[config.mk]
export PLATFORM = asap7
export DESIGN_NAME = mul_div_unit
export DESIGN_NICKNAME = d
export VERILOG_FILES = /design/src/rtl/mul_div_unit.sv
export SDC_FILE = /design/constraint.sdc
export NUM_CORES = 1
export LEC_CHECK = 0
export ABC_AREA = 1
export ABC_CLOCK_PERIOD_IN_PS = 640
export BUFFER_PORTS_ARGS = -buffer_cell BUFx2_ASAP7_75t_R
export CAP_MARGIN = 10
export CELL_PAD_IN_SITES_DETAIL_PLACEMENT = 1
export CELL_PAD_IN_SITES_GLOBAL_PLACEMENT = 1
export CORE_AREA = 1 1 18.5 18.7
export CORNER = WC
export DETAILED_ROUTE_END_ITERATION = 8
export DIE_AREA = 0 0 19.5 19.7
export GPL_TIMING_DRIVEN = 1
export HOLD_SLACK_MARGIN = 12.0
export PLACE_DENSITY = 0.76
export SLEW_MARGIN = 0
export SYNTH_ARGS = -nofsm -noshare
export SYNTH_HDL_FRONTEND = slang
export SYNTH_SLANG_ARGS = --single-unit
export TNS_END_PERCENT = 20
[constraint.sdc]
# times in ps, capacitances in fF
create_clock -name clk -period 640 [get_ports clk]
set_clock_uncertainty 20 [all_clocks]
set_input_delay 32 -clock clk [delete_from_list [all_inputs] [get_ports clk]]
set_output_delay 32 -clock clk [all_outputs]
set_load 2 [all_outputs]
[src/rtl/mul_div_unit.sv]
// Iterative 16-bit unsigned multiply/divide unit that stalls the core while it iterates
// and hands the result back through a one-cycle registered write-back port.
module mul_div_unit #(
  parameter int WIDTH      = 16,
  parameter int REG_ADDR_W = 4
) (
  input  logic                  clk,
  input  logic                  reset,
  input  logic                  start,
  input  logic [1:0]            op,
  input  logic [WIDTH-1:0]      operand_a,
  input  logic [WIDTH-1:0]      operand_b,
  input  logic [REG_ADDR_W-1:0] dest_reg,
  output logic                  stall,
  output logic                  busy,
  output logic                  wb_en,
  output logic [REG_ADDR_W-1:0] wb_reg,
  output logic [WIDTH-1:0]      wb_data,
  output logic                  div_by_zero
);

  localparam int CNT_W = $clog2(WIDTH) + 1;

  typedef enum logic [1:0] {
    IDLE = 2'd0,
    RUN  = 2'd1,
    DONE = 2'd2
  } state_t;

  state_t                  state_q, state_d;
  logic [1:0]              op_q, op_d;
  logic [WIDTH-1:0]        a_q, a_d;
  logic [WIDTH-1:0]        b_q, b_d;
  logic [REG_ADDR_W-1:0]   dest_q, dest_d;
  logic [CNT_W-1:0]        cnt_q, cnt_d;
  logic [2*WIDTH-1:0]      acc_q, acc_d;
  logic                    busy_q, busy_d;
  logic                    wb_en_q, wb_en_d;
  logic [REG_ADDR_W-1:0]   wb_reg_q, wb_reg_d;
  logic [WIDTH-1:0]        wb_data_q, wb_data_d;
  logic                    dz_q, dz_d;
  logic                    stall_s;

  // Accumulator holds {partial product high, multiplier being consumed from the LSB}.
  function automatic logic [2*WIDTH-1:0] mul_step(input logic [2*WIDTH-1:0] acc,
                                                  input logic [WIDTH-1:0]   a);
    logic [WIDTH:0] sum;
    sum = {1'b0, acc[2*WIDTH-1:WIDTH]} + (acc[0] ? {1'b0, a} : {(WIDTH+1){1'b0}});
    return {sum, acc[WIDTH-1:1]};
  endfunction

  // Accumulator holds {remainder, dividend bits shifting out / quotient bits shifting in}.
  // With a zero divisor every trial succeeds, giving an all-ones quotient and remainder = a.
  function automatic logic [2*WIDTH-1:0] div_step(input logic [2*WIDTH-1:0] acc,
                                                  input logic [WIDTH-1:0]   b);
    logic [WIDTH:0] shifted;
    logic [WIDTH:0] diff;
    shifted = {acc[2*WIDTH-1:WIDTH], acc[WIDTH-1]};
    diff    = shifted - {1'b0, b};
    if (shifted >= {1'b0, b}) begin
      return {diff[WIDTH-1:0], acc[WIDTH-2:0], 1'b1};
    end else begin
      return {shifted[WIDTH-1:0], acc[WIDTH-2:0], 1'b0};
    end
  endfunction

  function automatic logic [WIDTH-1:0] pick_result(input logic [1:0]         sel,
                                                   input logic [2*WIDTH-1:0] acc);
    case (sel)
      2'b00:   return acc[WIDTH-1:0];
      2'b01:   return acc[2*WIDTH-1:WIDTH];
      2'b10:   return acc[WIDTH-1:0];
      2'b11:   return acc[2*WIDTH-1:WIDTH];
      default: return {WIDTH{1'b0}};
    endcase
  endfunction

  always_comb begin
    state_d   = state_q;
    op_d      = op_q;
    a_d       = a_q;
    b_d       = b_q;
    dest_d    = dest_q;
    cnt_d     = cnt_q;
    acc_d     = acc_q;
    wb_en_d   = 1'b0;
    wb_reg_d  = wb_reg_q;
    wb_data_d = wb_data_q;
    dz_d      = 1'b0;
    stall_s   = 1'b0;
    case (state_q)
      IDLE: begin
        stall_s = start;
        if (start) begin
          op_d    = op;
          a_d     = operand_a;
          b_d     = operand_b;
          dest_d  = dest_reg;
          cnt_d   = {CNT_W{1'b0}};
          acc_d   = op[1] ? {{WIDTH{1'b0}}, operand_a} : {{WIDTH{1'b0}}, operand_b};
          state_d = RUN;
        end else begin
          state_d = IDLE;
        end
      end
      RUN: begin
        stall_s = 1'b1;
        acc_d   = op_q[1] ? div_step(acc_q, b_q) : mul_step(acc_q, a_q);
        cnt_d   = cnt_q + {{(CNT_W-1){1'b0}}, 1'b1};
        if (cnt_q == CNT_W'(WIDTH - 1)) begin
          state_d   = DONE;
          wb_en_d   = 1'b1;
          wb_reg_d  = dest_q;
          wb_data_d = pick_result(op_q, acc_d);
          dz_d      = op_q[1] && (b_q == {WIDTH{1'b0}});
        end else begin
          state_d = RUN;
        end
      end
      DONE: begin
        // The start still visible here belongs to the retiring instruction.
        stall_s = 1'b0;
        state_d = IDLE;
      end
      default: begin
        stall_s = 1'b0;
        state_d = IDLE;
      end
    endcase
    busy_d = (state_d != IDLE);
  end

  assign stall       = reset ? 1'b0 : stall_s;
  assign busy        = busy_q;
  assign wb_en       = wb_en_q;
  assign wb_reg      = wb_reg_q;
  assign wb_data     = wb_data_q;
  assign div_by_zero = dz_q;

  always_ff @(posedge clk) begin
    if (reset) begin
      state_q   <= IDLE;
      op_q      <= 2'b00;
      a_q       <= {WIDTH{1'b0}};
      b_q       <= {WIDTH{1'b0}};
      dest_q    <= {REG_ADDR_W{1'b0}};
      cnt_q     <= {CNT_W{1'b0}};
      acc_q     <= {(2*WIDTH){1'b0}};
      busy_q    <= 1'b0;
      wb_en_q   <= 1'b0;
      wb_reg_q  <= {REG_ADDR_W{1'b0}};
      wb_data_q <= {WIDTH{1'b0}};
      dz_q      <= 1'b0;
    end else begin
      state_q   <= state_d;
      op_q      <= op_d;
      a_q       <= a_d;
      b_q       <= b_d;
      dest_q    <= dest_d;
      cnt_q     <= cnt_d;
      acc_q     <= acc_d;
      busy_q    <= busy_d;
      wb_en_q   <= wb_en_d;
      wb_reg_q  <= wb_reg_d;
      wb_data_q <= wb_data_d;
      dz_q      <= dz_d;
    end
  end

endmodule

==> results.sh, run 1 <==
export IMPL_synth_seq_area_share_pct=24.2
export IMPL_fillers=2107
export IMPL_wl_per_cell_um=2.60
export IMPL_arrival_ps=692
export IMPL_regMostFlops="acc_q"
export IMPL_cpMostUsedCell="NAND2x1"
export IMPL_routed_wirelength_um=3510
export IMPL_drive_above_1_share_pct=37.0
export IMPL_grt_total_usage_pct=11.2
export IMPL_cp_cell_sequence="BUFx2 > OR3x1 > NAND2x1 > NOR2x1 > NAND2x1 > NOR3x1 > OA21x2 > OAI21x1 > OAI21x1 > NAND2x1 > AOI21x1"
export IMPL_io_pins=65
export IMPL_status="finished, final reports clean"
export IMPL_cp_start_kind="register"
export IMPL_max_freq_mhz=1620
export IMPL_ys_warnings_count=1
export IMPL_core_area_um2=306
export IMPL_crit_type="register to register"
export IMPL_yosysTopAreaCell="DFFHQNx1"
export IMPL_die_h_um=19.7
export IMPL_crit_family="simple AND/OR/NAND/NOR gates"
export IMPL_min_path_type="primary input to register"
export IMPL_yosys_area_top_type_share_pct=24.2
export IMPL_slew_violations=0
export IMPL_die_area_um2=384
export IMPL_ir_worst_vdd_uv=1130
export IMPL_start_util_pct=39.4
export IMPL_syn_area_per_cell_um2=0.114
export IMPL_ys_ff_latch=100
export IMPL_worstPathMaxFanout=9
export IMPL_min_period_ps=618
export IMPL_max_stage_delay_ps=140
export IMPL_clock_root_buffer="BUFx4"
export IMPL_synth_xor_area_share_pct=5.35
export IMPL_async_flop_share_pct=0
export IMPL_cp_end_kind="register"
export IMPL_synth_simple_gate_area_share_pct=25.9
export IMPL_path_buf_inv=1
export IMPL_cts_made_buffers=9
export IMPL_place_gp_congestion=0.597
export IMPL_leakagePower_nw=1740
export IMPL_io_buffer_count=64
export IMPL_fin_crit_sh_pct=96.5
export IMPL_drc=0
export IMPL_die_x_um=19.5
export IMPL_regArea_um2=29.2
export IMPL_hold_viol=0
export IMPL_netlist_area_um2=120
export IMPL_powerDensity_nw_per_um2=2930
export IMPL_vias=9720
export IMPL_drtPass1Iterations=4
export IMPL_synthDistinctLibCells=41
export IMPL_drv_cap=0
export IMPL_setup_viol=0
export IMPL_synthAdderAreaFrac_pct=0.557
export IMPL_synth_common_cells="INVx1, NAND2x1, AOI21x1"
export IMPL_clkTransAtPathRegs_ps=58
export IMPL_std_cell_rows=65
export IMPL_rsz0062_at_grt="true"
export IMPL_yosysMostFrequentCell="INVx1"
export IMPL_overflow=0
export IMPL_place_hpwl_um=2620
export IMPL_grt_start_max_net_pins=56
export IMPL_cts_buffer_depth=2
export IMPL_largest_register_ffs=32
export IMPL_cts_tree="built"
export IMPL_cts_setup_buffers=0
export IMPL_required_ps=715
export IMPL_syn2layout_area_growth_pct=12.8
export IMPL_postRouteAntennaNets=0
export IMPL_fin_util_pct=44.4
export IMPL_viasPerCell=7.21
export IMPL_diodes=0
export IMPL_wl_m4_um=263
export IMPL_synth_compound_area_share_pct=32.6
export IMPL_ys_flop_type="DFFHQNx1"
export IMPL_clk_latency_ps=106
export IMPL_worst_pin_slew_ps=246
export IMPL_synth_comb_area_leader="compound AO/OA/AOI/OAI gates"
export IMPL_grt_pass1_wl_um=5280
export IMPL_synth_area_leaders="DFFHQNx1, AOI21x1, NAND2x1"
export IMPL_wl_m3_um=1840
export IMPL_final_nets=1256
export IMPL_htreeDepth=3
export IMPL_syn_nets=1104
export IMPL_slew_headroom_pct=23.0
export IMPL_first_iter_violations=111
export IMPL_synthCells=1061
export IMPL_grt_pass1_vias=9194
export IMPL_multi_input_area_um2=77.7
export IMPL_numClockSinks=100
export IMPL_critical_path_slowest_cell="DFFHQNx2"
export IMPL_tns_ps=0
export IMPL_m2Wirelength_um=1330
==> cells in the final DEF, fill, tap and decap left out, types with 3 or more instances in the layout <==
master and instances:
AO22x1 3, DFFHQNx1 97, OA21x2 64, AND2x2 67, AND3x1 11, OAI21x1 69, AO21x1 71, OA211x2 19
AO32x1 7, NOR3x1 11, OR3x1 8, XOR2x2 28, AND4x1 3, AOI21x1 115, NAND2x2 4, OAI22x1 8
INVx2 7, NOR2x2 5, BUFx4 9, INVx1 138, NAND3x1 7, NOR2x1 81, BUFx2 213, DFFHQNx2 3
XNOR2x2 10, NAND2x1 130
==> power by group <==
part,switching [mW],leakage (nW),internal [mW]
clock network,0.0606,30.8,0.0290
logic,0.0786,1440,0.0631
registers,0.00991,269,0.155
total,0.149,1740,0.247
==> what timing repair did <==
| action | 4_1_cts | 5_1_grt |
|---|---|---|
| hold buffers | 117 | 1 |
| hold endpoints to repair | 64 | 1 |
| setup endpoints to repair | 0 | 4 |
| resized for setup | 0 | 2 |
==> metrics by stage <==
| step | power, mW | worst slack [ps] | cell area, um2 | std cells | hold slack [ps] |
|---|---|---|---|---|---|
| after floorplan | 0.285 | 99.3 | 120 | 1061 | 29.1 |
| after global placement | 0.300 | 45.3 | 125 | 1214 | 57.6 |
| after detailed placement | 0.301 | 36.1 | 125 | 1214 | 58.4 |
| after CTS | 0.395 | 8.46 | 136 | 1347 | 14.0 |
| after global routing | 0.408 | -0.929 | 136 | 1348 | 12.2 |
| final | 0.398 | 22.5 | 136 | 1348 | 19.1 |
==> logic make-up after synthesis <==
logic type                 Yosys count
AOI/OAI and AO/OA                  359
adders and majority gates            4
DFF                                100
and+or+nand+nor                    332
buffers and inverters              226
xor gates and xnor gates            40
==> worst register-to-register path, stage delays in order, from the launching register on <==
cell and delay, ps:
DFFHQNx2 140, BUFx2 61, OR3x1 62, NAND2x1 45, NOR2x1 46, NAND2x1 45
NOR3x1 41, OA21x2 45, OAI21x1 26, OAI21x1 35, NAND2x1 25, AOI21x1 20
==> metal layers <==
layer	track usage (%)	share of wire [%]	vias up
M4	2.07	7.5	53
M6	0	0	0
M3	24.7	52	484
M2	25.0	38	5470
M1	-	-	3713
M5	2.02	2.1	0
M7	0	0	-
==> layout make-up <==
cell class | count | area share, %
timing repair buffer | 218 | 11.9
tap | 130 | 2.79
multi-input combinational | 735 | 57.1
clock buffer | 10 | 0.762
clock inverter | 6 | 0.976
inverter | 149 | 4.98
sequential | 100 | 21.5
==> worst paths after layout <==
kind                 start         to  slack (ps)  cells after the start
max               acc_q[0]  acc_q[27]          22                     11
min reg2reg      wb_reg[1]  wb_reg[1]          62                      1
min          operand_a[14]    a_q[14]          19                      5
max reg2reg       acc_q[0]  acc_q[27]          22                     11
Power figures use the tool's default switching activity.
==> run 2, diff against run 1 <==
BUFFER_PORTS_ARGS = not set   (was -buffer_cell BUFx2_ASAP7_75t_R)
CORE_AREA = 1 1 14.3 24.3   (was 1 1 18.5 18.7)
DIE_AREA = 0 0 15.3 25.3   (was 0 0 19.5 19.7)
DONT_BUFFER_PORTS = 1   (was not set)
PLACE_DENSITY = 0.73   (was 0.76)
==> results.sh, run 2 (synthesis results as in run 1) <==
export IMPL_cts_tree="built"
export IMPL_cp_start_kind="register"
export IMPL_setup_viol=0
export IMPL_drtPass1Iterations=4
export IMPL_core_area_um2=307
export IMPL_syn2layout_area_growth_pct=12.3
export IMPL_std_cell_rows=86
export IMPL_regMostFlops="acc_q"
export IMPL_rsz0062_at_grt="false"
export IMPL_tns_ps=0
export IMPL_final_cell_mix="BUFx2, INVx1, NAND2x1"
export IMPL_overflow=0
export IMPL_leakagePower_nw=1730
export IMPL_grt_pass1_wl_um=5450
export IMPL_clkTransAtPathRegs_ps=32
export IMPL_diodes=0
export IMPL_cts_hold_buf=121
export IMPL_worst_pin_slew_ps=246
export IMPL_io_buffer_count=0
export IMPL_place_hpwl_um=2860
export IMPL_worstPathMaxFanout=12
export IMPL_first_iter_violations=84
export IMPL_slew_violations=0
export IMPL_hold_viol=0
export IMPL_cp_end_kind="register"
export IMPL_fin_ws_ps=23.8
export IMPL_required_ps=686
export IMPL_grt_start_max_net_pins=52
export IMPL_place_gp_congestion=0.616
export IMPL_die_x_um=15.3
export IMPL_drv_cap=0
export IMPL_crit_type="register to register"
export IMPL_wl_per_cell_um=2.72
export IMPL_max_freq_mhz=1620
export IMPL_routed_wirelength_um=3700
export IMPL_min_path_type="primary input to register"
export IMPL_io_pins=65
export IMPL_vias=9557
export IMPL_cts_buffer_depth=2
export IMPL_postRouteAntennaNets=0
export IMPL_cts_setup_buffers=0
export IMPL_final_nets=1226
export IMPL_power_total_mw=0.409
export IMPL_powerDensity_nw_per_um2=3030
export IMPL_grt_total_usage_pct=11.9
export IMPL_largest_register_ffs=32
export IMPL_dpl_worst_slack_ps=40.6
export IMPL_numClockSinks=100
export IMPL_viasPerCell=7.03
export IMPL_drc=0
export IMPL_fin_crit_sh_pct=96.3
export IMPL_clk_latency_ps=85
export IMPL_drive_above_1_share_pct=35.4
export IMPL_ir_worst_vdd_uv=1210
export IMPL_status="finished, final reports clean"
export IMPL_die_h_um=25.3
export IMPL_slew_headroom_pct=23.0
export IMPL_clock_root_buffer="BUFx8"
export IMPL_die_area_um2=387
export IMPL_grt_pass1_vias=9409
export IMPL_start_util_pct=39.2
export IMPL_htreeDepth=3
export IMPL_cts_made_buffers=9
export IMPL_arrival_ps=662
export IMPL_final_common_cell="BUFx2"
export IMPL_min_period_ps=616
==> run 2: changes by cell type in the layout (fill, tap and decap cells not counted) <==
cell       previous run  this run
INVx6                 2         0
CKINVDCx8             2         0
BUFx8                 0        10
BUFx6f                2         4
BUFx4                 9         0
BUFx3                 2         7
BUFx2               213       178
BUFx4f                1         0
INVx2                 7         8
INVx5                 1         2
==> run 2: layer usage <==
layer	up-vias	GRT usage, %	wire length (um)	share of wire (%)
M1	3656	-	-	-
M2	5373	20.0	1100	30
M3	415	29.3	2180	59
M4	105	2.15	191	5.2
M5	4	4.75	212	5.7
M6	4	0.0336	1	0.027
M7	-	0.402	15	0.41
==> run 2: critical path, cell delays in order (launching register included) <==
cell and delay, ps:
DFFHQNx2 133, BUFx3 56, NOR2x1 25, FAx1 46, INVx1 51, NAND3x1 54, AOI21x1 31, INVx1 18
AO21x1 31, AOI21x1 21, OR3x1 54, AOI21x1 20, BUFx2 32
==> run 2: area by class of cell <==
cell class | instances | area (um2)
repair buffers | 188 | 14.2
well taps | 172 | 5.02
fillers | 2130 | 172
inverters | 149 | 6.75
multi-input cells | 735 | 77.7
clock buffers | 12 | 1.79
clock inverters | 4 | 0.627
flip-flops and latches | 100 | 29.2
==> run 2: path summary, 6_finish.rpt <==
check                from   endpoint  slack [ps]  depth (start not counted)
min          operand_a[3]     a_q[3]          16                          4
max              acc_q[0]  acc_q[23]          24                         12
max reg2reg      acc_q[0]  acc_q[23]          24                         12
min reg2reg     wb_reg[1]  wb_reg[1]          62                          1
==> run 2: stage by stage <==
stage,hold WS (ps),utilization [%],area (um2),instances
3_5_place_dp,10.9,40.3,124,1223
5_1_grt,14.1,44.0,135,1360
3_3_place_gp,9.40,40.3,124,1223
2_1_floorplan,29.1,-,120,1061
6_report,15.8,44.0,135,1360
4_1_cts,12.5,44.0,135,1360
==> run 2: power by group <==
part	internal (mW)	total (mW)	switching, mW
logic	0.0639	0.144	0.0788
registers	0.156	0.166	0.0102
clock network	0.0443	0.0990	0.0546
==> run 3, diff against run 2 <==
SETUP_SLACK_MARGIN = 30.0   (was not set)
==> results.sh, run 3 (synthesis results as in run 1) <==
export IMPL_die_x_um=15.3
export IMPL_leakagePower_nw=1730
export IMPL_cp_end_kind="register"
export IMPL_routed_wirelength_um=3700
export IMPL_arrival_ps=634
export IMPL_overflow=0
export IMPL_status="finished, final reports clean"
export IMPL_fin_crit_sh_pct=92.9
export IMPL_whs_path_depth=4
export IMPL_fin_util_pct=44.1
export IMPL_cts_buffer_depth=2
export IMPL_cp_depth=14
export IMPL_numClockSinks=100
export IMPL_clkTransAtPathRegs_ps=32
export IMPL_ir_worst_vdd_uv=1220
export IMPL_r2r_slack_ps=45
export IMPL_whs_endpoint="a_q[3]"
export IMPL_wl_m4_um=194
export IMPL_min_path_type="primary input to register"
export IMPL_drc=0
export IMPL_drive_above_1_share_pct=35.8
export IMPL_max_stage_delay_ps=122
export IMPL_max_freq_mhz=1680
export IMPL_syn2layout_area_growth_pct=12.5
export IMPL_final_cell_mix="BUFx2, INVx1, NAND2x1"
export IMPL_cpMostUsedCell="AOI21x1"
export IMPL_grt_total_usage_pct=11.9
export IMPL_wl_per_cell_um=2.71
export IMPL_core_area_um2=307
export IMPL_start_util_pct=39.2
export IMPL_worstPathMaxFanout=5
export IMPL_place_hpwl_um=2860
export IMPL_largest_register_ffs=32
export IMPL_cp_cell_sequence="INVx2 > BUFx2 > AOI21x1 > NOR2x1 > NAND2x1 > INVx1 > AOI21x1 > AOI21x1 > AND2x2 > OAI21x1 > NAND2x1 > NAND2x1 > OAI21x1 > AOI21x1"
export IMPL_min_period_ps=595
export IMPL_rsz0062_at_grt="true"
export IMPL_worstHoldStart="operand_a[3]"
export IMPL_path_buf_inv=3
export IMPL_die_area_um2=387
export IMPL_powerDensity_nw_per_um2=3030
export IMPL_wl_m3_um=2190
export IMPL_diodes=0
export IMPL_required_ps=680
export IMPL_power_total_mw=0.410
export IMPL_rr_worst_depth=14
export IMPL_htreeDepth=3
export IMPL_cp_start_kind="register"
export IMPL_timing_rr_start="acc_q[21]"
export IMPL_worst_pin_slew_ps=250
export IMPL_tns_ps=0
export IMPL_die_h_um=25.3
export IMPL_io_buffer_count=0
export IMPL_slew_violations=0
export IMPL_grt_pass1_wl_um=5450
export IMPL_worstSetupStartpoint="acc_q[21]"
export IMPL_grt_pass1_vias=9397
export IMPL_first_iter_violations=88
export IMPL_drtPass1Iterations=4
export IMPL_crit_family="simple AND/OR/NAND/NOR gates"
export IMPL_viasPerCell=7.04
export IMPL_postRouteAntennaNets=0
export IMPL_std_cell_rows=86
export IMPL_slew_headroom_pct=21.9
export IMPL_crit_type="register to register"
export IMPL_vias=9593
export IMPL_cts_made_buffers=9
export IMPL_final_common_cell="BUFx2"
export IMPL_clk_latency_ps=85
export IMPL_critical_path_slowest_cell="DFFHQNx1"
export IMPL_grt_start_max_net_pins=52
export IMPL_setup_viol=0
export IMPL_io_pins=65
export IMPL_cts_tree="built"
export IMPL_place_gp_congestion=0.616
export IMPL_drv_cap=0
export IMPL_final_nets=1229
export IMPL_clock_root_buffer="BUFx8"
export IMPL_r2r_end="wb_data[14]"
export IMPL_hold_viol=0
export IMPL_m2Wirelength_um=1100
export IMPL_regMostFlops="acc_q"
==> run 3: changes by cell type in the layout (fill, tap and decap cells not counted) <==
cell | previous run | this run
BUFx2 | 178 | 180
INVx2 | 8 | 10
BUFx3 | 7 | 8
INVx1 | 138 | 136
==> run 3: what timing repair did <==
item,CTS,global route
setup buffers,0,4
setup endpoints to repair,0,18
endpoints found under the hold margin,91,0
hold buffers,120,0
==> run 3: through the flow <==
step / cell area [um2] / cells / worst slack, ps / hold slack (ps)
floorplan: 120 / 1061 / 99.3 / 29.1
global placement: 124 / 1223 / 44.8 / 9.40
detailed placement: 124 / 1223 / 40.6 / 10.9
CTS: 135 / 1359 / 38.9 / 12.5
global route: 136 / 1363 / 26.5 / 14.1
finish: 136 / 1363 / 45.5 / 16.2
==> run 3: final cells by class <==
| cell class | instances | area (um2) |
|---|---|---|
| clock buffer | 12 | 1.79 |
| clock inverter | 4 | 0.627 |
| fill | 2132 | 172 |
| inverter | 149 | 6.78 |
| multi-input combinational | 735 | 77.7 |
| sequential | 100 | 29.2 |
| tap | 172 | 5.02 |
| timing repair buffer | 191 | 14.5 |
==> run 3: power by group <==
| group | switching [mW] | internal [mW] |
|---|---|---|
| Sequential | 0.0100 | 0.156 |
| Clock | 0.0551 | 0.0444 |
| Combinational | 0.0792 | 0.0641 |
| Total | 0.144 | 0.264 |
==> run 3: how the worst max path moves through the flow <==
| stage | end | slack (ps) |
|---|---|---|
| 3_3_place_gp | wb_data[9] | 45 |
| 4_1_cts | acc_q[29] | 39 |
| 2_1_floorplan | wb_data[3] | 99 |
| 6_report | wb_data[14] | 45 |
| 5_1_grt | acc_q[29] | 27 |
| 3_5_place_dp | acc_q[29] | 41 |
==> run 3: layer usage <==
metal	track usage [%]	part of all wire (%)
M7	0.402	0.41
M3	29.3	59
M6	0.0336	0.027
M4	2.15	5.2
M5	4.75	5.6
M2	20.0	30
==> run 3: worst reg2reg max path: stages (launching register included) <==
cell      delay [ps]
DFFHQNx1         122
INVx2             36
BUFx2             44
AOI21x1           32
NOR2x1            39
NAND2x1           35
INVx1             26
AOI21x1           31
AOI21x1           38
AND2x2            42
OAI21x1           19
NAND2x1           18
NAND2x1           29
OAI21x1           21
AOI21x1           19
